Note: the PDK is modified. The flow below ran on IHP SG13G2 with a modified .lib file, in which the cells' delays, pin capacitances and power were randomly rescaled. The results are therefore not those of the original IHP SG13G2. The other PDK files (.lef, .gds, wire RC) are unchanged.

**config.mk**
```make
export PLATFORM = ihp-sg13g2
export DESIGN_NAME = btn_event_ctrl_flat
export DESIGN_NICKNAME = d
export VERILOG_FILES = /design/src/rtl/btn_pkg.sv /design/src/rtl/btn_event_ctrl_if.sv /design/src/rtl/btn_chan_debounce.sv /design/src/rtl/btn_event_ctrl.sv /design/src/flat_wrapper.sv
export SDC_FILE = /design/constraint.sdc
export NUM_CORES = 1
export LEC_CHECK = 0
export ABC_AREA = 1
export BUFFER_PORTS_ARGS = -buffer_cell sg13g2_buf_2
export CORE_MARGIN = 20
export CORE_UTILIZATION = 45
export CTS_CLUSTER_DIAMETER = 30
export CTS_CLUSTER_SIZE = 6
export DETAILED_ROUTE_END_ITERATION = 8
export GPL_ROUTABILITY_DRIVEN = 0
export LIB_FILES = /design/modified/sg13g2_stdcell_typ_1p20V_25C.lib
export PLACE_DENSITY = 0.67
export SYNTH_ARGS = -nofsm -noshare
export SYNTH_HDL_FRONTEND = slang
export SYNTH_SLANG_ARGS = --single-unit
```
**constraint.sdc**
```tcl
create_clock -name clk -period 3.6 [get_ports clk]
set_input_delay 0.54 -clock clk [delete_from_list [all_inputs] [get_ports clk]]
set_output_delay 0.54 -clock clk [all_outputs]
set_load 0.02 [all_outputs]
```
**src/rtl/btn_pkg.sv**
```systemverilog
// rtl/btn_pkg.sv - shared types, defaults and helpers for the button event controller
// Purpose: debounce state encoding, default timing constants and the event code width helper.
// Ports: none (package).
package btn_pkg;

  typedef enum logic [1:0] {
    LO     = 2'd0,
    CHK_HI = 2'd1,
    HI     = 2'd2,
    CHK_LO = 2'd3
  } deb_state_e;

  localparam int STABLE_CYC_DEF = 1000000;
  localparam int REPEAT_DLY_DEF = 30000000;
  localparam int REPEAT_PER_DEF = 10000000;

  // A single channel still needs a 1-bit code field.
  function automatic int code_w(input int ch);
    return (ch > 1) ? $clog2(ch) : 1;
  endfunction

endpackage

```
**src/rtl/btn_event_ctrl_if.sv**
```systemverilog
// rtl/btn_event_ctrl_if.sv - valid/ready event port between button controller and CPU bus
// Purpose: carries one queued press event (channel index) per handshake.
// Ports (signals):
//   evt_valid_o  event available (driven by master)
//   evt_code_o   channel index of the presented event (driven by master)
//   evt_ready_i  consumer accepts when valid && ready (driven by slave)
interface btn_event_ctrl_if #(
  parameter int CODE_W = 3
);
  logic              evt_valid_o;
  logic [CODE_W-1:0] evt_code_o;
  logic              evt_ready_i;

  modport master (output evt_valid_o, output evt_code_o, input evt_ready_i);
  modport slave  (input evt_valid_o, input evt_code_o, output evt_ready_i);
endinterface

```
**src/rtl/btn_chan_debounce.sv**
```systemverilog
// rtl/btn_chan_debounce.sv - one button channel: synchroniser, debounce FSM, optional auto-repeat
// Purpose: turns a raw asynchronous button into a debounced level plus press/release pulses.
// Optional feature: BTN_AUTOREPEAT_EN adds a repeat timer that emits extra press pulses while held.
// Ports:
//   clk, rst   clock, synchronous active-high reset
//   btn_i      raw button input, 1 = pressed
//   level_o    debounced level
//   press_o    one-cycle pulse on debounced 0->1 (and on each auto-repeat)
//   release_o  one-cycle pulse on debounced 1->0
module btn_chan_debounce
  import btn_pkg::*;
#(
  parameter int STABLE_CYC = STABLE_CYC_DEF,
  parameter int CNT_W      = $clog2(STABLE_CYC + 1)
`ifdef BTN_AUTOREPEAT_EN
  , parameter int REPEAT_DLY = REPEAT_DLY_DEF,
  parameter int REPEAT_PER = REPEAT_PER_DEF
`endif
) (
  input  logic clk,
  input  logic rst,
  input  logic btn_i,
  output logic level_o,
  output logic press_o,
  output logic release_o
);

  localparam logic [1:0]       S_LO     = LO;
  localparam logic [1:0]       S_CHK_HI = CHK_HI;
  localparam logic [1:0]       S_HI     = HI;
  localparam logic [1:0]       S_CHK_LO = CHK_LO;
  localparam logic [CNT_W-1:0] CNT_LAST = CNT_W'(STABLE_CYC - 1);

  logic             sync1_q, sync2_q;
  logic [1:0]       state_q, state_d;
  logic [CNT_W-1:0] cnt_q, cnt_d;
  logic             level_q, level_d;
  logic             press_q, press_d;
  logic             release_q, release_d;

`ifdef BTN_AUTOREPEAT_EN
  localparam int RPT_MAX = (REPEAT_DLY > REPEAT_PER) ? REPEAT_DLY : REPEAT_PER;
  localparam int RPT_W   = $clog2(RPT_MAX + 1);
  localparam logic [RPT_W-1:0] DLY_LAST = RPT_W'(REPEAT_DLY - 1);
  localparam logic [RPT_W-1:0] PER_LAST = RPT_W'(REPEAT_PER - 1);

  logic [RPT_W-1:0] rpt_q, rpt_d;
  logic             arm_q, arm_d;  // first repeat already issued; now on the short period
`endif

  always_comb begin
    state_d   = state_q;
    cnt_d     = cnt_q;
    level_d   = level_q;
    press_d   = 1'b0;
    release_d = 1'b0;
    case (state_q)
      S_LO: begin
        if (sync2_q) begin
          state_d = S_CHK_HI;
          cnt_d   = CNT_W'(1);
        end
      end
      S_CHK_HI: begin
        if (!sync2_q) begin
          state_d = S_LO;
          cnt_d   = '0;
        end else if (cnt_q == CNT_LAST) begin
          state_d = S_HI;
          level_d = 1'b1;
          press_d = 1'b1;
          cnt_d   = '0;
        end else begin
          cnt_d = cnt_q + CNT_W'(1);
        end
      end
      S_HI: begin
        if (!sync2_q) begin
          state_d = S_CHK_LO;
          cnt_d   = CNT_W'(1);
        end
      end
      S_CHK_LO: begin
        if (sync2_q) begin
          state_d = S_HI;
          cnt_d   = '0;
        end else if (cnt_q == CNT_LAST) begin
          state_d   = S_LO;
          level_d   = 1'b0;
          release_d = 1'b1;
          cnt_d     = '0;
        end else begin
          cnt_d = cnt_q + CNT_W'(1);
        end
      end
      default: begin
        state_d = S_LO;
        cnt_d   = '0;
      end
    endcase

`ifdef BTN_AUTOREPEAT_EN
    rpt_d = rpt_q;
    arm_d = arm_q;
    // Counts only while HI; CHK_LO freezes it so a release bounce does not restart the delay.
    if (state_q == S_HI) begin
      if (rpt_q == (arm_q ? PER_LAST : DLY_LAST)) begin
        press_d = 1'b1;
        rpt_d   = '0;
        arm_d   = 1'b1;
      end else begin
        rpt_d = rpt_q + RPT_W'(1);
      end
    end else if (state_q != S_CHK_LO) begin
      rpt_d = '0;
      arm_d = 1'b0;
    end
`endif
  end

  always_ff @(posedge clk) begin
    if (rst) begin
      sync1_q   <= 1'b0;
      sync2_q   <= 1'b0;
      state_q   <= S_LO;
      cnt_q     <= '0;
      level_q   <= 1'b0;
      press_q   <= 1'b0;
      release_q <= 1'b0;
`ifdef BTN_AUTOREPEAT_EN
      rpt_q     <= '0;
      arm_q     <= 1'b0;
`endif
    end else begin
      sync1_q   <= btn_i;
      sync2_q   <= sync1_q;
      state_q   <= state_d;
      cnt_q     <= cnt_d;
      level_q   <= level_d;
      press_q   <= press_d;
      release_q <= release_d;
`ifdef BTN_AUTOREPEAT_EN
      rpt_q     <= rpt_d;
      arm_q     <= arm_d;
`endif
    end
  end

  assign level_o   = level_q;
  assign press_o   = press_q;
  assign release_o = release_q;

endmodule

```
**src/rtl/btn_event_ctrl.sv**
```systemverilog
// rtl/btn_event_ctrl.sv - CH-channel debounced push-button front end with queued press events
// Purpose: debounces each button, latches presses in a per-channel pending register and
// drains them lowest-index first through a valid/ready event port.
// Optional feature: BTN_AUTOREPEAT_EN (auto-repeat presses while a button is held).
// Ports:
//   clk, rst        clock, synchronous active-high reset
//   btn_i           raw button inputs, 1 = pressed
//   btn_level_o     debounced levels
//   btn_press_o     one-cycle press pulses
//   btn_release_o   one-cycle release pulses
//   evt             event port (master): evt_valid_o, evt_code_o, evt_ready_i
//   evt_drop_o      one-cycle pulse when a press is lost to an already-pending channel
module btn_event_ctrl
  import btn_pkg::*;
#(
  parameter int CH         = 5,
  parameter int STABLE_CYC = STABLE_CYC_DEF,
  parameter int CNT_W      = $clog2(STABLE_CYC + 1)
`ifdef BTN_AUTOREPEAT_EN
  , parameter int REPEAT_DLY = REPEAT_DLY_DEF,
  parameter int REPEAT_PER = REPEAT_PER_DEF
`endif
) (
  input  logic                    clk,
  input  logic                    rst,
  input  logic [CH-1:0]           btn_i,
  output logic [CH-1:0]           btn_level_o,
  output logic [CH-1:0]           btn_press_o,
  output logic [CH-1:0]           btn_release_o,
  btn_event_ctrl_if.master        evt,
  output logic                    evt_drop_o
);

  localparam int CODE_W = code_w(CH);

  for (genvar g = 0; g < CH; g++) begin : g_chan
    btn_chan_debounce #(
      .STABLE_CYC (STABLE_CYC),
      .CNT_W      (CNT_W)
`ifdef BTN_AUTOREPEAT_EN
      , .REPEAT_DLY (REPEAT_DLY),
      .REPEAT_PER (REPEAT_PER)
`endif
    ) u_deb (
      .clk       (clk),
      .rst       (rst),
      .btn_i     (btn_i[g]),
      .level_o   (btn_level_o[g]),
      .press_o   (btn_press_o[g]),
      .release_o (btn_release_o[g])
    );
  end

  logic [CH-1:0]     pend_q, pend_d;
  logic              valid_q, valid_d;
  logic [CODE_W-1:0] code_q, code_d;
  logic              drop_q, drop_d;

  logic [CH-1:0]     avail;
  logic [CH-1:0]     take;
  logic [CODE_W-1:0] code_sel;
  logic              found;
  logic              load;

  always_comb begin
    // A press arriving this cycle may load straight into an empty event register.
    avail    = pend_q | btn_press_o;
    load     = !valid_q || evt.evt_ready_i;
    found    = 1'b0;
    code_sel = '0;
    take     = '0;
    for (int i = 0; i < CH; i++) begin
      if (avail[i] && !found) begin
        found    = 1'b1;
        code_sel = CODE_W'(i);
        take[i]  = load;
      end
    end

    valid_d = valid_q;
    code_d  = code_q;
    if (load) begin
      valid_d = found;
      if (found) code_d = code_sel;
    end

    // The taken event comes from pend_q when it was set; only then does a new press stay pending.
    pend_d = (pend_q & ~take) | (btn_press_o & ~(take & ~pend_q));
    drop_d = |(btn_press_o & pend_q & ~take);
  end

  always_ff @(posedge clk) begin
    if (rst) begin
      pend_q  <= '0;
      valid_q <= 1'b0;
      code_q  <= '0;
      drop_q  <= 1'b0;
    end else begin
      pend_q  <= pend_d;
      valid_q <= valid_d;
      code_q  <= code_d;
      drop_q  <= drop_d;
    end
  end

  assign evt.evt_valid_o = valid_q;
  assign evt.evt_code_o  = code_q;
  assign evt_drop_o      = drop_q;

endmodule
```
**src/flat_wrapper.sv**
```systemverilog
// flat-port wrapper written by rule: the top's interface ports become plain ports
module btn_event_ctrl_flat import btn_pkg::*;
#(
  parameter int CH         = 5,
  parameter int STABLE_CYC = STABLE_CYC_DEF,
  parameter int CNT_W      = $clog2(STABLE_CYC + 1)

)
  (clk, rst, btn_i, btn_level_o, btn_press_o, btn_release_o, evt_drop_o, evt_evt_valid_o, evt_evt_code_o, evt_evt_ready_i);
  btn_event_ctrl_if evt_i ();
  input  logic clk;
  input  logic rst;
  input  logic [CH-1:0] btn_i;
  output logic [CH-1:0] btn_level_o;
  output logic [CH-1:0] btn_press_o;
  output logic [CH-1:0] btn_release_o;
  output logic evt_drop_o;
  output wire logic [$bits(evt_i.evt_valid_o)-1:0] evt_evt_valid_o;
  output wire logic [$bits(evt_i.evt_code_o)-1:0] evt_evt_code_o;
  input wire logic [$bits(evt_i.evt_ready_i)-1:0] evt_evt_ready_i;
  assign evt_evt_valid_o = evt_i.evt_valid_o;
  assign evt_evt_code_o = evt_i.evt_code_o;
  assign evt_i.evt_ready_i = evt_evt_ready_i;
  btn_event_ctrl #(.CH(CH), .STABLE_CYC(STABLE_CYC), .CNT_W(CNT_W)) u_core (.clk(clk), .rst(rst), .btn_i(btn_i), .btn_level_o(btn_level_o), .btn_press_o(btn_press_o), .btn_release_o(btn_release_o), .evt(evt_i), .evt_drop_o(evt_drop_o));
endmodule
```
**ihp-sg13g2_excerpts/config.mk**
```make
# Excerpt of ihp-sg13g2/config.mk
# A value set with ?= is a default, which the design's own settings replace.
export DONT_USE_CELLS += \
sg13g2_lgcp_1 \
sg13g2_sighold \
sg13g2_slgcp_1 \
sg13g2_dfrbp_2
export CORE_MARGIN ?= 17.5
export PLACE_DENSITY ?= 0.65
export MIN_ROUTING_LAYER    ?= Metal2
export MAX_ROUTING_LAYER    ?= Metal5
```
**ihp-sg13g2_excerpts/tech.lef**
```lef
# Excerpt of ihp-sg13g2/lef/sg13g2_tech.lef
LAYER Metal2
  TYPE ROUTING ;
  DIRECTION VERTICAL ;
  PITCH 0.48 ;
  WIDTH 0.20 ;
END Metal2
LAYER Metal3
  TYPE ROUTING ;
  DIRECTION HORIZONTAL ;
  PITCH 0.42 ;
  WIDTH 0.20 ;
END Metal3
LAYER Metal4
  TYPE ROUTING ;
  DIRECTION VERTICAL ;
  PITCH 0.48 ;
  WIDTH 0.20 ;
END Metal4
LAYER Metal5
  TYPE ROUTING ;
  DIRECTION HORIZONTAL ;
  PITCH 0.42 ;
  WIDTH 0.20 ;
END Metal5
# Excerpt of ihp-sg13g2/lef/sg13g2_stdcell.lef
SITE CoreSite
  CLASS CORE ;
  SIZE 0.48 BY 3.78 ;
END CoreSite
```
**ihp-sg13g2_excerpts/setRC.tcl**
```tcl
# Excerpt of ihp-sg13g2/setRC.tcl
# kohm/um and pF/um, for estimates until the routed wires are extracted.
set_layer_rc -layer Metal2 -resistance 2.53519E-03 -capacitance 1.69121E-04
set_layer_rc -layer Metal3 -resistance 1.54329E-03 -capacitance 1.82832E-04
set_layer_rc -layer Metal4 -resistance 6.31424E-04 -capacitance 1.66454E-04
set_layer_rc -layer Metal5 -resistance 6.84051E-04 -capacitance 8.57431E-05
set_wire_rc -signal -resistance 2.07259E-03 -capacitance 1.73072E-04
set_wire_rc -clock -resistance 2.48603E-03 -capacitance 1.44812E-04
```
**ihp-sg13g2_excerpts/modified/cells.lib**
```liberty
/* modified .lib: these are not the original PDK's values */
/* Excerpt of the modified library that the flow read. Cells: for some kinds of gate, the type with
   the most total area after synthesis (run 1). Some cells of the worst setup path after synthesis
   (run 1) are included. Delay tables are given for some arcs of that path, cut to the rows and
   columns near its slews and loads. Further tables are examples, with their first few index points
   only. Everything else is left out. */
/* /design/modified/sg13g2_stdcell_typ_1p20V_25C.lib (modified) */
library (sg13g2_stdcell_typ_1p20V_25C) {
  delay_model : table_lookup;
  capacitive_load_unit (1,pf);
  leakage_power_unit : "1pW";
  time_unit : "1ns";
  voltage_unit : "1V";
  nom_voltage : 1.2;
  power_lut_template (POWER_7x7ds1) {
    variable_1 : input_transition_time;
    variable_2 : total_output_net_capacitance;
  }
  lu_table_template (TIMING_DELAY_7x7ds1) {
    variable_1 : input_net_transition;
    variable_2 : total_output_net_capacitance;
  }
  power_lut_template (passive_POWER_7x1ds1) {
    variable_1 : input_transition_time;
  }
  cell (sg13g2_a21oi_1) {
    area : 9.072;
    cell_leakage_power : 201.48;
    pin (Y) {
      direction : "output";
      function : "!((A1*A2)+B1)";
      internal_power () {
        related_pin : "B1";
        rise_power (POWER_7x7ds1) {
          index_1 ("0.0186, 0.0966");
          index_2 ("0.001, 0.0234, 0.039");
          values ( \
            "0.00235911, 0.00282981, 0.00278639", \
            "0.00229658, 0.00256801, 0.00261854" \
          );
        }
      }
    }
    pin (A1) {
      direction : "input";
      capacitance : 0.002381;
    }
    pin (A2) {
      direction : "input";
      capacitance : 0.0024091;
    }
    pin (B1) {
      direction : "input";
      capacitance : 0.00227385;
    }
  }
  cell (sg13g2_a21oi_2) {
    area : 14.5152;
    pin (Y) {
      direction : "output";
      function : "!((A1*A2)+B1)";
      timing () {
        related_pin : "A1";
        timing_sense : negative_unate;
        timing_type : combinational;
        cell_rise (TIMING_DELAY_7x7ds1) {
          index_1 ("0.0186, 0.0966, 0.174");
          index_2 ("0.001, 0.0468, 0.078");
          values ( \
            "0.0426892, 0.17852, 0.269002", \
            "0.0672979, 0.210893, 0.301835", \
            "0.0802396, 0.238021, 0.330107" \
          );
        }
      }
    }
    pin (A1) {
      direction : "input";
      capacitance : 0.0045923;
    }
    pin (A2) {
      direction : "input";
      capacitance : 0.00480342;
    }
    pin (B1) {
      direction : "input";
      capacitance : 0.00445569;
    }
  }
  cell (sg13g2_and2_1) {
    area : 9.072;
    cell_leakage_power : 268.34;
    pin (X) {
      direction : "output";
      function : "(A*B)";
      timing () {
        related_pin : "A";
        timing_sense : positive_unate;
        timing_type : combinational;
        cell_rise (TIMING_DELAY_7x7ds1) {
          index_1 ("0.0186, 0.0966");
          index_2 ("0.001, 0.0234, 0.039");
          values ( \
            "0.0590048, 0.120223, 0.159119", \
            "0.0876536, 0.149738, 0.188566" \
          );
        }
      }
    }
    pin (A) {
      direction : "input";
      capacitance : 0.00241543;
    }
    pin (B) {
      direction : "input";
      capacitance : 0.00240931;
    }
  }
  cell (sg13g2_buf_1) {
    area : 7.2576;
    cell_leakage_power : 126.865;
    pin (X) {
      direction : "output";
      function : "A";
      timing () {
        related_pin : "A";
        timing_sense : positive_unate;
        timing_type : combinational;
        cell_rise (TIMING_DELAY_7x7ds1) {
          index_1 ("0.0186, 0.0966, 0.174");
          index_2 ("0.001, 0.0234");
          values ( \
            "0.0367787, 0.0853331", \
            "0.061401, 0.110429", \
            "0.0768031, 0.126376" \
          );
        }
      }
    }
    pin (A) {
      direction : "input";
      capacitance : 0.00230866;
    }
  }
  cell (sg13g2_dfrbpq_1) {
    area : 48.9888;
    cell_leakage_power : 602.409;
    pin (Q) {
      direction : "output";
      function : "IQ";
      timing () {
        related_pin : "CLK";
        timing_sense : non_unate;
        timing_type : rising_edge;
        cell_rise (TIMING_DELAY_7x7ds1) {
          index_1 ("0.0186, 0.0966");
          index_2 ("0.001, 0.0234");
          values ( \
            "0.196953, 0.279161", \
            "0.244293, 0.327225" \
          );
        }
      }
    }
    pin (CLK) {
      direction : "input";
      capacitance : 0.0026312;
      internal_power () {
        rise_power (passive_POWER_7x1ds1) {
          index_1 ("0.0186, 0.0966, 0.174");
          values ( \
            "0.0123724, 0.0119398, 0.0119693" \
          );
        }
      }
    }
    pin (D) {
      direction : "input";
      capacitance : 0.00134864;
    }
    pin (RESET_B) {
      direction : "input";
      capacitance : 0.00483233;
    }
    ff (IQ,IQN) {
      clear : "RESET_B'";
      clocked_on : "CLK";
      next_state : "D";
    }
  }
  cell (sg13g2_inv_1) {
    area : 5.4432;
    cell_leakage_power : 75.6038;
    pin (Y) {
      direction : "output";
      function : "!(A)";
      timing () {
        related_pin : "A";
        timing_sense : negative_unate;
        timing_type : combinational;
        cell_rise (TIMING_DELAY_7x7ds1) {
          index_1 ("0.0186, 0.0966");
          index_2 ("0.001, 0.0234, 0.039");
          values ( \
            "0.0285849, 0.118007, 0.17811", \
            "0.0553684, 0.177057, 0.239555" \
          );
        }
      }
    }
    pin (A) {
      direction : "input";
      capacitance : 0.00278143;
    }
  }
  cell (sg13g2_nand2_1) {
    area : 7.2576;
    cell_leakage_power : 82.8705;
    pin (Y) {
      direction : "output";
      function : "!(A*B)";
      internal_power () {
        related_pin : "B";
        rise_power (POWER_7x7ds1) {
          index_1 ("0.0186, 0.0966");
          index_2 ("0.001, 0.0234");
          values ( \
            "0.00278132, 0.00299168", \
            "0.0025638, 0.00279759" \
          );
        }
      }
    }
    pin (A) {
      direction : "input";
      capacitance : 0.0026262;
    }
    pin (B) {
      direction : "input";
      capacitance : 0.00271009;
    }
  }
  cell (sg13g2_nand2_2) {
    area : 10.8864;
    pin (Y) {
      direction : "output";
      function : "!(A*B)";
      timing () {
        related_pin : "A";
        timing_sense : negative_unate;
        timing_type : combinational;
        cell_fall (TIMING_DELAY_7x7ds1) {
          index_1 ("0.0186, 0.0966");
          index_2 ("0.001, 0.0468, 0.078");
          values ( \
            "0.0302573, 0.140051, 0.212534", \
            "0.053044, 0.185175, 0.258538" \
          );
        }
      }
    }
    pin (A) {
      direction : "input";
      capacitance : 0.00508837;
    }
    pin (B) {
      direction : "input";
      capacitance : 0.00519895;
    }
  }
  cell (sg13g2_nor2_1) {
    area : 7.2576;
    cell_leakage_power : 99.5082;
    pin (Y) {
      direction : "output";
      function : "!(A+B)";
    }
    pin (A) {
      direction : "input";
      capacitance : 0.00261498;
    }
    pin (B) {
      direction : "input";
      capacitance : 0.00251039;
    }
  }
  cell (sg13g2_nor2b_2) {
    area : 12.7008;
    pin (Y) {
      direction : "output";
      function : "!(A+!B_N)";
      timing () {
        related_pin : "A";
        timing_sense : negative_unate;
        timing_type : combinational;
        cell_rise (TIMING_DELAY_7x7ds1) {
          index_1 ("0.0186, 0.0966");
          index_2 ("0.001, 0.0468");
          values ( \
            "0.0402457, 0.218663", \
            "0.0672099, 0.264938" \
          );
        }
      }
    }
    pin (A) {
      direction : "input";
      capacitance : 0.00487762;
    }
    pin (B_N) {
      direction : "input";
      capacitance : 0.0023052;
    }
  }
  cell (sg13g2_o21ai_1) {
    area : 9.072;
    cell_leakage_power : 205.157;
    pin (Y) {
      direction : "output";
      function : "!((A1+A2)*B1)";
      timing () {
        related_pin : "A1";
        timing_sense : negative_unate;
        timing_type : combinational;
        cell_rise (TIMING_DELAY_7x7ds1) {
          index_1 ("0.0186, 0.0966, 0.174");
          index_2 ("0.001, 0.0234, 0.039");
          values ( \
            "0.0802098, 0.268352, 0.397181", \
            "0.114418, 0.307238, 0.436406", \
            "0.136661, 0.340518, 0.470159" \
          );
        }
      }
    }
    pin (A1) {
      direction : "input";
      capacitance : 0.00316926;
    }
    pin (A2) {
      direction : "input";
      capacitance : 0.00314016;
    }
    pin (B1) {
      direction : "input";
      capacitance : 0.00301705;
    }
  }
  cell (sg13g2_or4_1) {
    area : 14.5152;
    cell_leakage_power : 228.361;
    pin (X) {
      direction : "output";
      function : "(A+B+C+D)";
      timing () {
        related_pin : "A";
        timing_sense : positive_unate;
        timing_type : combinational;
        cell_rise (TIMING_DELAY_7x7ds1) {
          index_1 ("0.0186, 0.0966, 0.174");
          index_2 ("0.001, 0.0234");
          values ( \
            "0.049987, 0.101521", \
            "0.0818662, 0.133287", \
            "0.103895, 0.15623" \
          );
        }
      }
    }
    pin (A) {
      direction : "input";
      capacitance : 0.00266549;
    }
    pin (B) {
      direction : "input";
      capacitance : 0.00257206;
    }
    pin (C) {
      direction : "input";
      capacitance : 0.00253832;
    }
    pin (D) {
      direction : "input";
      capacitance : 0.00245376;
    }
  }
  cell (sg13g2_tiehi) {
    area : 7.2576;
    cell_leakage_power : 79.5506;
    pin (L_HI) {
      direction : "output";
      function : "1";
    }
  }
  cell (sg13g2_xnor2_1) {
    area : 14.5152;
    cell_leakage_power : 185.029;
    pin (Y) {
      direction : "output";
      function : "!(A^B)";
      timing () {
        related_pin : "A";
        timing_sense : non_unate;
        timing_type : combinational;
        cell_rise (TIMING_DELAY_7x7ds1) {
          index_1 ("0.0186, 0.0966, 0.174");
          index_2 ("0.001, 0.0234");
          values ( \
            "0.0658193, 0.225562", \
            "0.0991447, 0.264485", \
            "0.119847, 0.298104" \
          );
        }
      }
    }
    pin (A) {
      direction : "input";
      capacitance : 0.00528448;
    }
    pin (B) {
      direction : "input";
      capacitance : 0.00478301;
    }
  }
}
```
The following results are with the modified .lib, not the original.
## Use of the excerpt's cells after synthesis (run 1)

Cells by type:

| cell type | count | area (µm²) |
|---|---|---|
| dfrbpq_1 | 145 | 7103.4 |
| nand2_1 | 144 | 1045.1 |
| a21oi_1 | 97 | 880.0 |
| inv_1 | 140 | 762.0 |
| nor2_1 | 69 | 500.8 |
| o21ai_1 | 38 | 344.7 |
| buf_1 | 41 | 297.6 |
| and2_1 | 17 | 154.2 |
| or4_1 | 8 | 116.1 |
| nand2_2 | 9 | 98.0 |
| nor2b_2 | 5 | 63.5 |
| xnor2_1 | 3 | 43.5 |
| a21oi_2 | 2 | 29.0 |
| tiehi | 1 | 7.3 |
| types not in the excerpt (16) | 184 | 2000.9 |
| all cells | 903 | 13446.2 |

## Cell delays on the worst setup path before layout (run 1)

OpenSTA, ideal clock, no wires.

| start of the path | value |
|---|---|
| kind | reg2reg |
| launch clock arrival | 0.0000 ns |

Arcs:

| cell type | arc | transitions | input transition (ns) | fanout | load (pF) | cell delay (ns) | arrival at the output (ns) |
|---|---|---|---|---|---|---|---|
| dfrbpq_1 | CLK->Q | rise->rise | 0.0000 | 4 | 0.0141 | 0.2338 | 0.2338 |
| nand2_2 | A->Y | rise->fall | 0.0851 | 3 | 0.0099 | 0.0747 | 0.3084 |
| nor2b_2 | A->Y | fall->rise | 0.0575 | 3 | 0.0108 | 0.0941 | 0.4025 |
| nand2_2 | A->Y | rise->fall | 0.0898 | 3 | 0.0100 | 0.0766 | 0.4791 |
| nor2_2 | B->Y | fall->rise | 0.0587 | 2 | 0.0085 | 0.0874 | 0.5665 |
| nand2_2 | A->Y | rise->fall | 0.0778 | 3 | 0.0100 | 0.0725 | 0.6390 |
| nor2_2 | B->Y | fall->rise | 0.0565 | 3 | 0.0082 | 0.0850 | 0.7240 |
| nand3_1 | A->Y | rise->fall | 0.0756 | 3 | 0.0096 | 0.1291 | 0.8531 |
| nor2_2 | B->Y | fall->rise | 0.1194 | 3 | 0.0082 | 0.1080 | 0.9611 |
| nand3_1 | A->Y | rise->fall | 0.0895 | 3 | 0.0097 | 0.1355 | 1.0966 |
| nor2_2 | B->Y | fall->rise | 0.1220 | 3 | 0.0082 | 0.1087 | 1.2053 |
| nand3_1 | A->Y | rise->fall | 0.0901 | 4 | 0.0121 | 0.1524 | 1.3578 |
| nor2_2 | B->Y | fall->rise | 0.1410 | 6 | 0.0157 | 0.1545 | 1.5123 |
| nand4_1 | A->Y | rise->fall | 0.1317 | 1 | 0.0026 | 0.1148 | 1.6271 |
| nand2_1 | A->Y | fall->rise | 0.0920 | 1 | 0.0027 | 0.0531 | 1.6802 |
| nand2_1 | A->Y | rise->fall | 0.0400 | 1 | 0.0046 | 0.0572 | 1.7374 |
| a21oi_2 | A1->Y | fall->rise | 0.0537 | 1 | 0.0013 | 0.0548 | 1.7922 |

| end of the path | value |
|---|---|
| data arrival time | 1.7922 ns |
| required time | 3.4464 ns |
| slack | 1.6542 ns |

The following results are with the modified .lib, not the original.
==> impl_metrics.json, run 1 <==
{
  "antenna_cells": 0,
  "violations": "max-fanout violations",
  "gr-usage-metal3_pct": 10.4,
  "num_io_pins": 28,
  "synthMuxAreaShare_pct": 0,
  "synthSimpleGateAreaFrac_pct": 25.9,
  "synth_top_flop_cell": "dfrbpq_1",
  "crit_type": "reg2reg",
  "layout.cells.non_filler": 1130,
  "antenna_found_initial": 0,
  "cp_max_fo": 4,
  "synth_seq_cells": 145,
  "drv_fanout": 1,
  "synthTopCellsByCount": "dfrbpq_1 (145), nand2_1 (144), inv_1 (140), a21oi_1 (97), nor2_1 (69)",
  "die_w_um": 213,
  "cts_resized": 0,
  "numPortBuffers": 27,
  "avgSynthCellArea_sq_um": 14.9,
  "powerDensity_nw_per_um2": 276,
  "worstMarginPinSlew_ns": 0.369,
  "die_area_sq_um": 45300,
  "routed_wirelength_um": 20500,
  "synth_xor_area_share_pct": 0.324,
  "grtUsageTotal_pct": 6.30,
  "postLayoutCoreUtil_pct": 55.5,
  "postCtsHoldBufs": 0,
  "grt_max_degree": 17,
  "maxCapViolCount": 0,
  "status": "complete, but fails checks",
  "hold_depth": 1,
  "layout.nets": 1125,
  "rsz0062_at_grt": "no",
  "slew_viol_final": 0,
  "cts_max_path_buffers": 3,
  "taps": 0,
  "fmax_mhz": 443,
  "overflow": 0,
  "synth.area.top_cells": "dfrbpq_1 (53%), nand2_1 (7.8%), a21oi_1 (6.5%), inv_1 (5.7%), nor2_1 (3.7%)",
  "synthToLayoutAreaGrowth_pct": 21.0,
  "grt_pass1_vias": 6200,
  "grt_busiest_layer": "Metal2",
  "synth_top_area_share_pct": 52.8,
  "peakVddDrop_mv": 14.4,
  "clkTransAtPathRegs_ns": 0.02,
  "timing.final.crit_share_pct": 62.6,
  "p_leak_nw": 1180,
  "syn_area_sq_um": 13400,
  "setup-violations-final": 0,
  "synth.yosys.seq_area_share_pct": 52.8,
  "rows": 45,
  "synth-compound-area-share_pct": 13.0,
  "post-cts-setup-buffers": 0,
  "r2r_cells": 16,
  "synth_top_area_cell": "dfrbpq_1",
  "yosys_warnings": 1,
  "grt_pass1_wl_um": 34500,
  "min_path_type": "reg2reg",
  "start_util_pct": 45.9,
  "syn_inst": 903,
  "cts_root_buf": "buf_8",
  "ant_nets": 0,
  "drtIter0Drc": 255,
  "crit_required_ns": 3.71,
  "fin_ws_ns": 1.34,
  "critPathLaunchType": "flip-flop",
  "cts_tree": "built",
  "drc_errors": 0,
  "cts_made_buffers": 49,
  "route.vias.total": 6079,
  "period_minus_slack_ns": 2.26,
  "cts.htree.levels": 5,
  "via_per_inst": 5.38,
  "dr.pass1.iters": 4,
  "dp.cells": 1066,
  "wl_per_cell_um": 18.1,
  "arrival_ns": 2.36,
  "drive_gt1_share_pct": 10.0,
  "relSlewSlack_pct": 85.3,
  "hold_viol": 0,
  "fin_setup_tns_ns": 0,
  "critPathCaptureType": "flip-flop",
  "grt_util_metal2_pct": 15.3,
  "synth_comb_area_leader": "simple AND/OR/NAND/NOR gates",
  "clock_skew_ns": 0.00551,
  "cts.sinks": 145,
  "die_y_um": 213,
  "yosysMostFrequentCell": "dfrbpq_1",
  "use_metal4_pct": 0.0493,
  "hpwl_um": 15100,
  "total_power_mw": 4.49,
  "clock_latency_ns": 0.27,
  "post-place-ws_ns": 1.40,
  "core-area_sq_um": 29300,
  "yosys.cell_types.count": 30
}
==> metal layers <==
| metal | wire, um | vias up |
|---|---|---|
| Metal1 | - | 3396 |
| Metal2 | 11100 | 2635 |
| Metal3 | 9140 | 48 |
| Metal4 | 273 | 0 |
| Metal5 | 0 | - |
==> metrics by stage <==
stage          area [sq um]  hold slack, ns
2_1_floorplan         14500           0.291
3_3_place_gp          14700           0.293
3_5_place_dp          14700           0.294
4_1_cts               16300           0.300
5_1_grt               16300           0.307
6_report              16300           0.300
==> path summary, 6_finish.rpt <==
check	from	to	slack, ns
worst min register to register	u_core.g_chan[3].u_deb.sync1_q	u_core.g_chan[3].u_deb.sync2_q	0.30
worst min-delay path	u_core.g_chan[3].u_deb.sync1_q	u_core.g_chan[3].u_deb.sync2_q	0.30
worst max register to register	u_core.g_chan[3].u_deb.cnt_q[1]	u_core.g_chan[3].u_deb.cnt_q[17]	1.34
worst max-delay path	u_core.g_chan[3].u_deb.cnt_q[1]	u_core.g_chan[3].u_deb.cnt_q[17]	1.34
==> area by class of cell <==
class	count	area (sq um)
tie cells	145	1050
repair buffers	60	484
inverters	140	762
fillers	1663	13000
clock buffers	49	1500
clock inverters	15	81.6
multi-input cells	576	5280
flip-flops and latches	145	7100
==> placed cells by master (no fill, tap or decap), types with 3 or more instances in the layout <==
master,count
a21oi_1,97
a221oi_1,27
a22oi_1,9
and2_1,17
and3_1,7
buf_1,33
buf_16,16
buf_2,27
buf_8,33
dfrbpq_1,145
inv_1,155
nand2_1,144
nand2_2,9
nand2b_1,15
nand3_1,40
nand3b_1,3
nand4_1,22
nor2_1,69
nor2_2,15
nor2b_1,3
nor2b_2,5
nor3_1,28
nor3_2,4
nor4_1,7
o21ai_1,38
or4_1,8
tiehi,145
xnor2_1,3
==> flip-flops by register name, indices dropped and copies added (netlist names) <==
register	count
u_core.g_chan.u_deb.cnt_q	100
u_core.g_chan.u_deb.state_q	10
u_core.g_chan.u_deb.level_o	5
u_core.g_chan.u_deb.press_o	5
u_core.g_chan.u_deb.release_o	5
u_core.g_chan.u_deb.sync1_q	5
u_core.g_chan.u_deb.sync2_q	5
u_core.pend_q	5
u_core.evt.evt_code_o	3
u_core.evt.evt_valid_o	1
u_core.evt_drop_o	1
==> critical path: stages, from the launching register on <==
cell and delay [ns]:
dfrbpq_1 0.24, nand2_2 0.09, nor2_2 0.11, nand2_2 0.10, nor2_2 0.11, nand3_1 0.18
nor2_2 0.13, nand2_2 0.09, nor2b_2 0.10, nand3_1 0.16, nor2_2 0.13, nand3_1 0.16
nor2_2 0.14, nand2_1 0.13, a21oi_1 0.09, o21ai_1 0.07, a21oi_1 0.07
==> kinds of logic after synthesis <==
group                     count (synthesis)
DFF                                     145
xor gates and xnor gates                  3
AOI/OAI and AO/OA                       173
other                                     1
and+or+nand+nor                         400
buffers and inverters                   181
==> power breakdown <==
part / switching, mW / internal [mW]
clock network: 0.561 / 1.35
logic: 0.0729 / 0.0284
registers: 0.00566 / 2.47
Power figures use the tool's default switching activity.
==> run 2: changes to the inputs <==
Settings changed: PLACE_DENSITY 0.67 to 0.7.
Clock period 3.6 ns to 1.85 ns, I/O delays scaled along.
The following results are with the modified .lib, not the original.
==> impl_metrics.json, run 2 (synthesis results as in run 1) <==
{
  "die_area_sq_um": 45300,
  "setup-violations-final": 15,
  "slew_viol_final": 0,
  "top_register": "u_core.g_chan.u_deb.cnt_q",
  "design_area_sq_um": 17700,
  "largest_register_ffs": 100,
  "antenna_cells": 0,
  "hold_viol": 0,
  "synthToLayoutAreaGrowth_pct": 31.7,
  "critPathLaunchType": "flip-flop",
  "rows": 45,
  "layout.nets": 1294,
  "multiInputGateArea_sq_um": 5410,
  "rsz0062_at_grt": "yes",
  "numPortBuffers": 27,
  "die_y_um": 213,
  "drc_errors": 0,
  "grt_max_degree": 17,
  "register_area_sq_um": 7110,
  "top_regs": "u_core.g_chan.u_deb.cnt_q x100, u_core.g_chan.u_deb.state_q x10",
  "min_path_type": "in2reg",
  "overflow": 0,
  "drive_gt1_share_pct": 12.7,
  "hpwl_um": 16100,
  "num_io_pins": 28,
  "clock_skew_ns": 0.0168,
  "cts_root_buf": "buf_8",
  "p_leak_nw": 1090,
  "powerDensity_nw_per_um2": 495,
  "fmax_mhz": 478,
  "crit_type": "reg2reg",
  "total_power_mw": 8.77,
  "maxCapViolCount": 0,
  "period_minus_slack_ns": 2.09,
  "grt_pass1_wl_um": 41500,
  "die_w_um": 213,
  "route.vias.total": 6927,
  "core-area_sq_um": 29300,
  "grtUsageTotal_pct": 7.66,
  "cts_made_buffers": 49,
  "drtIter0Drc": 392,
  "peakVddDrop_mv": 8.10,
  "postCtsHoldBufs": 0,
  "start_util_pct": 45.9,
  "taps": 0,
  "timing.final.crit_share_pct": 113,
  "clock_latency_ns": 0.27,
  "placed_area_sq_um": 15100,
  "status": "complete, but fails checks",
  "cts_tree": "built",
  "cts.htree.levels": 5,
  "final_cell_mix": "buf_1 (186), inv_1 (151), tiehi (145), dfrbpq_1 (143), nand2_1 (131)",
  "routed_wirelength_um": 24400,
  "crit_required_ns": 1.96,
  "whs_ns": 0.159,
  "wl_per_cell_um": 18.8,
  "relSlewSlack_pct": 90.3,
  "critPathCaptureType": "flip-flop",
  "drv_fanout": 1,
  "worstMarginPinSlew_ns": 0.242,
  "violations": "max-fanout violations, negative setup slack",
  "cts.sinks": 145,
  "cts_max_path_buffers": 3,
  "via_per_inst": 5.33,
  "cp_max_fo": 3,
  "ant_nets": 0,
  "fin_ws_ns": -0.241,
  "n_fill_cell": 1520,
  "antenna_found_initial": 0,
  "grt_pass1_vias": 7153,
  "final_common_cell": "buf_1",
  "arrival_ns": 2.20,
  "dr.pass1.iters": 5,
  "clkTransAtPathRegs_ns": 0.02
}
## run 2: changes by cell type in the layout (fill, tap and decap cells not counted), moves of 7 or more
cell     delta
buf_1     +153
buf_2      +13
nand2_2    +13
a21oi_2     +7
nand2_1    -13
a21oi_1     -7
## run 2: metal layers
| layer | up-vias | track usage [%] | wire length [um] |
|---|---|---|---|
| Metal4 | 4 | 0.523 | 957 |
| Metal2 | 3006 | 20.1 | 13600 |
| Metal5 | - | 0 | 3 |
| Metal3 | 166 | 11.2 | 9880 |
| Metal1 | 3751 | - | - |
## run 2: path summary, 6_finish.rpt
path                                                          to  cells after the start                             from  slack, ns
worst max register to register  u_core.g_chan[0].u_deb.cnt_q[19]                     18  u_core.g_chan[0].u_deb.cnt_q[0]      -0.24
worst min register to register    u_core.g_chan[4].u_deb.sync2_q                      1   u_core.g_chan[4].u_deb.sync1_q       0.30
worst max-delay path            u_core.g_chan[0].u_deb.cnt_q[19]                     18  u_core.g_chan[0].u_deb.cnt_q[0]      -0.24
worst min-delay path              u_core.g_chan[4].u_deb.sync1_q                      2                         btn_i[4]       0.16
## run 2: cell type report
type	instances	share of cell area [%]
clock buffer	49	8.49
clock inverter	15	0.461
inverter	140	4.36
multi-input combinational	576	30.5
sequential	145	40.1
tie	145	5.94
timing repair buffer	229	10.1
## run 2: repair_timing
item / 4_1_cts / 5_1_grt
gates resized for setup: 13 / 40
setup buffers: 145 / 30
pin swaps: 10 / 32
endpoints found under the setup margin: 10 / 39
## run 2: metrics by stage
stage | std cells | setup TNS (ns) | utilization [%] | setup slack (ns)
6_report | 1299 | -1.74 | 60.4 | -0.241
4_1_cts | 1338 | -0.549 | 60.8 | -0.0564
5_1_grt | 1299 | -5.00 | 60.4 | -0.374
3_3_place_gp | 1129 | -0.00324 | 51.6 | -0.00303
2_1_floorplan | 1047 | -0.552 | - | -0.0886
3_5_place_dp | 1129 | -0.337 | 51.6 | -0.0684
## run 2: power breakdown
part           internal [mW]  switching [mW]  total [mW]
clock network           2.63            1.10        3.73
logic                 0.0661           0.156       0.222
registers               4.81          0.0109        4.82
total                   7.50            1.27        8.77
## run 2: worst max-delay path, cell delays in order (launching register included)
cell and delay [ns]:
dfrbpq_2 0.23, nand2_2 0.07, nor2b_2 0.10, nand2_2 0.09, nor2_2 0.11, nand2_2 0.08
nor2_2 0.09, nand3_1 0.14, nor2_2 0.13, nand3_1 0.13, nor2_2 0.14, nand3_1 0.10
buf_2 0.08, nor2_2 0.07, buf_2 0.07, nand4_1 0.11, nand2_1 0.09, nand2_2 0.06
a21oi_2 0.06
==> run 3: changes to the inputs <==
Settings changed: CAP_MARGIN set to 5, SETUP_SLACK_MARGIN set to 0.05.
The following results are with the modified .lib, not the original.
==> impl_metrics.json, run 3 (synthesis results as in run 1) <==
{
  "taps": 0,
  "final_common_cell": "buf_1",
  "rsz0062_at_grt": "yes",
  "wl_metal4_um": 1140,
  "fin_setup_tns_ns": -3.31,
  "maxCapViolCount": 0,
  "crit_required_ns": 1.95,
  "clock_latency_ns": 0.26,
  "crit_type": "reg2reg",
  "slew_viol_final": 0,
  "crit_path_frequent_cell": "nor2_2",
  "clock_skew_ns": 0.00460,
  "rrSetupSlack_ns": -0.30,
  "grt_pass1_wl_um": 39600,
  "synthToLayoutAreaGrowth_pct": 34.9,
  "largest_register_ffs": 100,
  "critPathCaptureType": "flip-flop",
  "antenna_cells": 0,
  "crit_start": "u_core.g_chan[3].u_deb.cnt_q[0]",
  "cts_max_path_buffers": 3,
  "gr-usage-metal3_pct": 10.6,
  "final_cell_mix": "buf_1 (181), inv_1 (145), tiehi (145), dfrbpq_1 (141), nand2_1 (123)",
  "cp_max_fo": 4,
  "arrival_ns": 2.25,
  "fin_ws_ns": -0.297,
  "cts_tree": "built",
  "r2r_cells": 17,
  "setup-violations-final": 21,
  "routed_wirelength_um": 24600,
  "grt_pass1_vias": 6991,
  "top_register": "u_core.g_chan.u_deb.cnt_q",
  "cp.depth": 17,
  "total_power_mw": 8.78,
  "drive_gt1_share_pct": 16.0,
  "ant_nets": 0,
  "holdPathEnd": "u_core.g_chan[4].u_deb.sync1_q",
  "critical-path-top-delay-family": "simple AND/OR/NAND/NOR gates",
  "cts.htree.levels": 5,
  "wl_per_cell_um": 18.6,
  "placed_area_sq_um": 15200,
  "violations": "max-fanout violations, negative setup slack",
  "die_area_sq_um": 45300,
  "worst-path-buf-inv": 2,
  "grt_util_metal2_pct": 19.2,
  "rr_startpoint": "u_core.g_chan[3].u_deb.cnt_q[0]",
  "cts_made_buffers": 49,
  "rows": 45,
  "layout.nets": 1316,
  "dp.cells": 1129,
  "antenna_found_initial": 0,
  "whs_ns": 0.155,
  "routedLengthmetal2_um": 13700,
  "core-area_sq_um": 29300,
  "fmax_mhz": 466,
  "relSlewSlack_pct": 81.7,
  "drtIter0Drc": 474,
  "postLayoutCoreUtil_pct": 61.9,
  "use_metal4_pct": 0.326,
  "critPathLaunchType": "flip-flop",
  "grt_busiest_layer": "Metal2",
  "hold_depth": 2,
  "drv_fanout": 1,
  "die_w_um": 213,
  "hold_viol": 0,
  "hpwl_um": 15700,
  "grt_max_degree": 17,
  "top_regs": "u_core.g_chan.u_deb.cnt_q x100, u_core.g_chan.u_deb.state_q x10",
  "grtUsageTotal_pct": 7.27,
  "critPathSlowestCell": "dfrbpq_2",
  "post-place-ws_ns": -0.0399,
  "die_y_um": 213,
  "cts.sinks": 145,
  "peakVddDrop_mv": 28.0,
  "start_util_pct": 45.9,
  "drc_errors": 0,
  "postCtsHoldBufs": 0,
  "layout.cells.non_filler": 1321,
  "num_io_pins": 28,
  "routed-wl-metal3_um": 9710,
  "cpPeakStageDelay_ns": 0.23,
  "cts_root_buf": "buf_8",
  "p_leak_nw": 1060,
  "design_area_sq_um": 18100,
  "timing.final.crit_share_pct": 116,
  "min_from": "btn_i[4]",
  "crit_chain": "nand2_2 -> nor2_2 -> nand2_2 -> nor2_2 -> nand3_1 -> buf_2 -> nor2_2 -> nand2_2 -> nor2b_2 -> nand3_1 -> nor2_2 -> nand3_1 -> nor2_2 -> nand4_1 -> buf_1 -> nor2_2 -> nor3_2",
  "period_minus_slack_ns": 2.15,
  "overflow": 0,
  "via_per_inst": 5.43,
  "reg2reg_to": "u_core.g_chan[3].u_deb.cnt_q[18]",
  "min_path_type": "in2reg",
  "status": "complete, but fails checks",
  "dr.pass1.iters": 5,
  "route.vias.total": 7175,
  "clkTransAtPathRegs_ns": 0.02,
  "powerDensity_nw_per_um2": 484,
  "worstMarginPinSlew_ns": 0.458,
  "numPortBuffers": 27
}
## run 3: area by class of cell
cell class              count  area (sq um)
fillers                  1535         11200
flip-flops and latches    145          7110
multi-input cells         576          5460
repair buffers            251          2120
clock buffers              49          1500
tie cells                 145          1050
inverters                 140           806
clock inverters            15          81.6
## run 3: how the worst max path moves through the flow
stage / to
floorplan: u_core.g_chan[3].u_deb.cnt_q[18]
global placement: u_core.g_chan[3].u_deb.cnt_q[18]
detailed placement: u_core.g_chan[3].u_deb.cnt_q[18]
CTS: u_core.g_chan[3].u_deb.cnt_q[18]
global route: u_core.g_chan[3].u_deb.cnt_q[18]
finish: u_core.g_chan[3].u_deb.cnt_q[18]
## run 3: per-layer routing
| layer | vias up | share of wire, % |
|---|---|---|
| Metal1 | 3805 | - |
| Metal2 | 3162 | 56 |
| Metal4 | 0 | 4.7 |
| Metal3 | 208 | 40 |
| Metal5 | - | 0 |
## run 3: where the power goes
group	internal (mW)	switching [mW]	total (mW)
Combinational	0.0681	0.158	0.226
Clock	2.62	1.11	3.73
Sequential	4.81	0.0107	4.82
Total	7.50	1.28	8.78
## run 3: timing repair
| action | 4_1_cts | 5_1_grt |
|---|---|---|
| gates resized for setup | 20 | 87 |
| hold endpoints to repair | 0 | 0 |
| pin swaps | 16 | 40 |
| setup endpoints to repair | 15 | 47 |
| setup buffers | 118 | 31 |
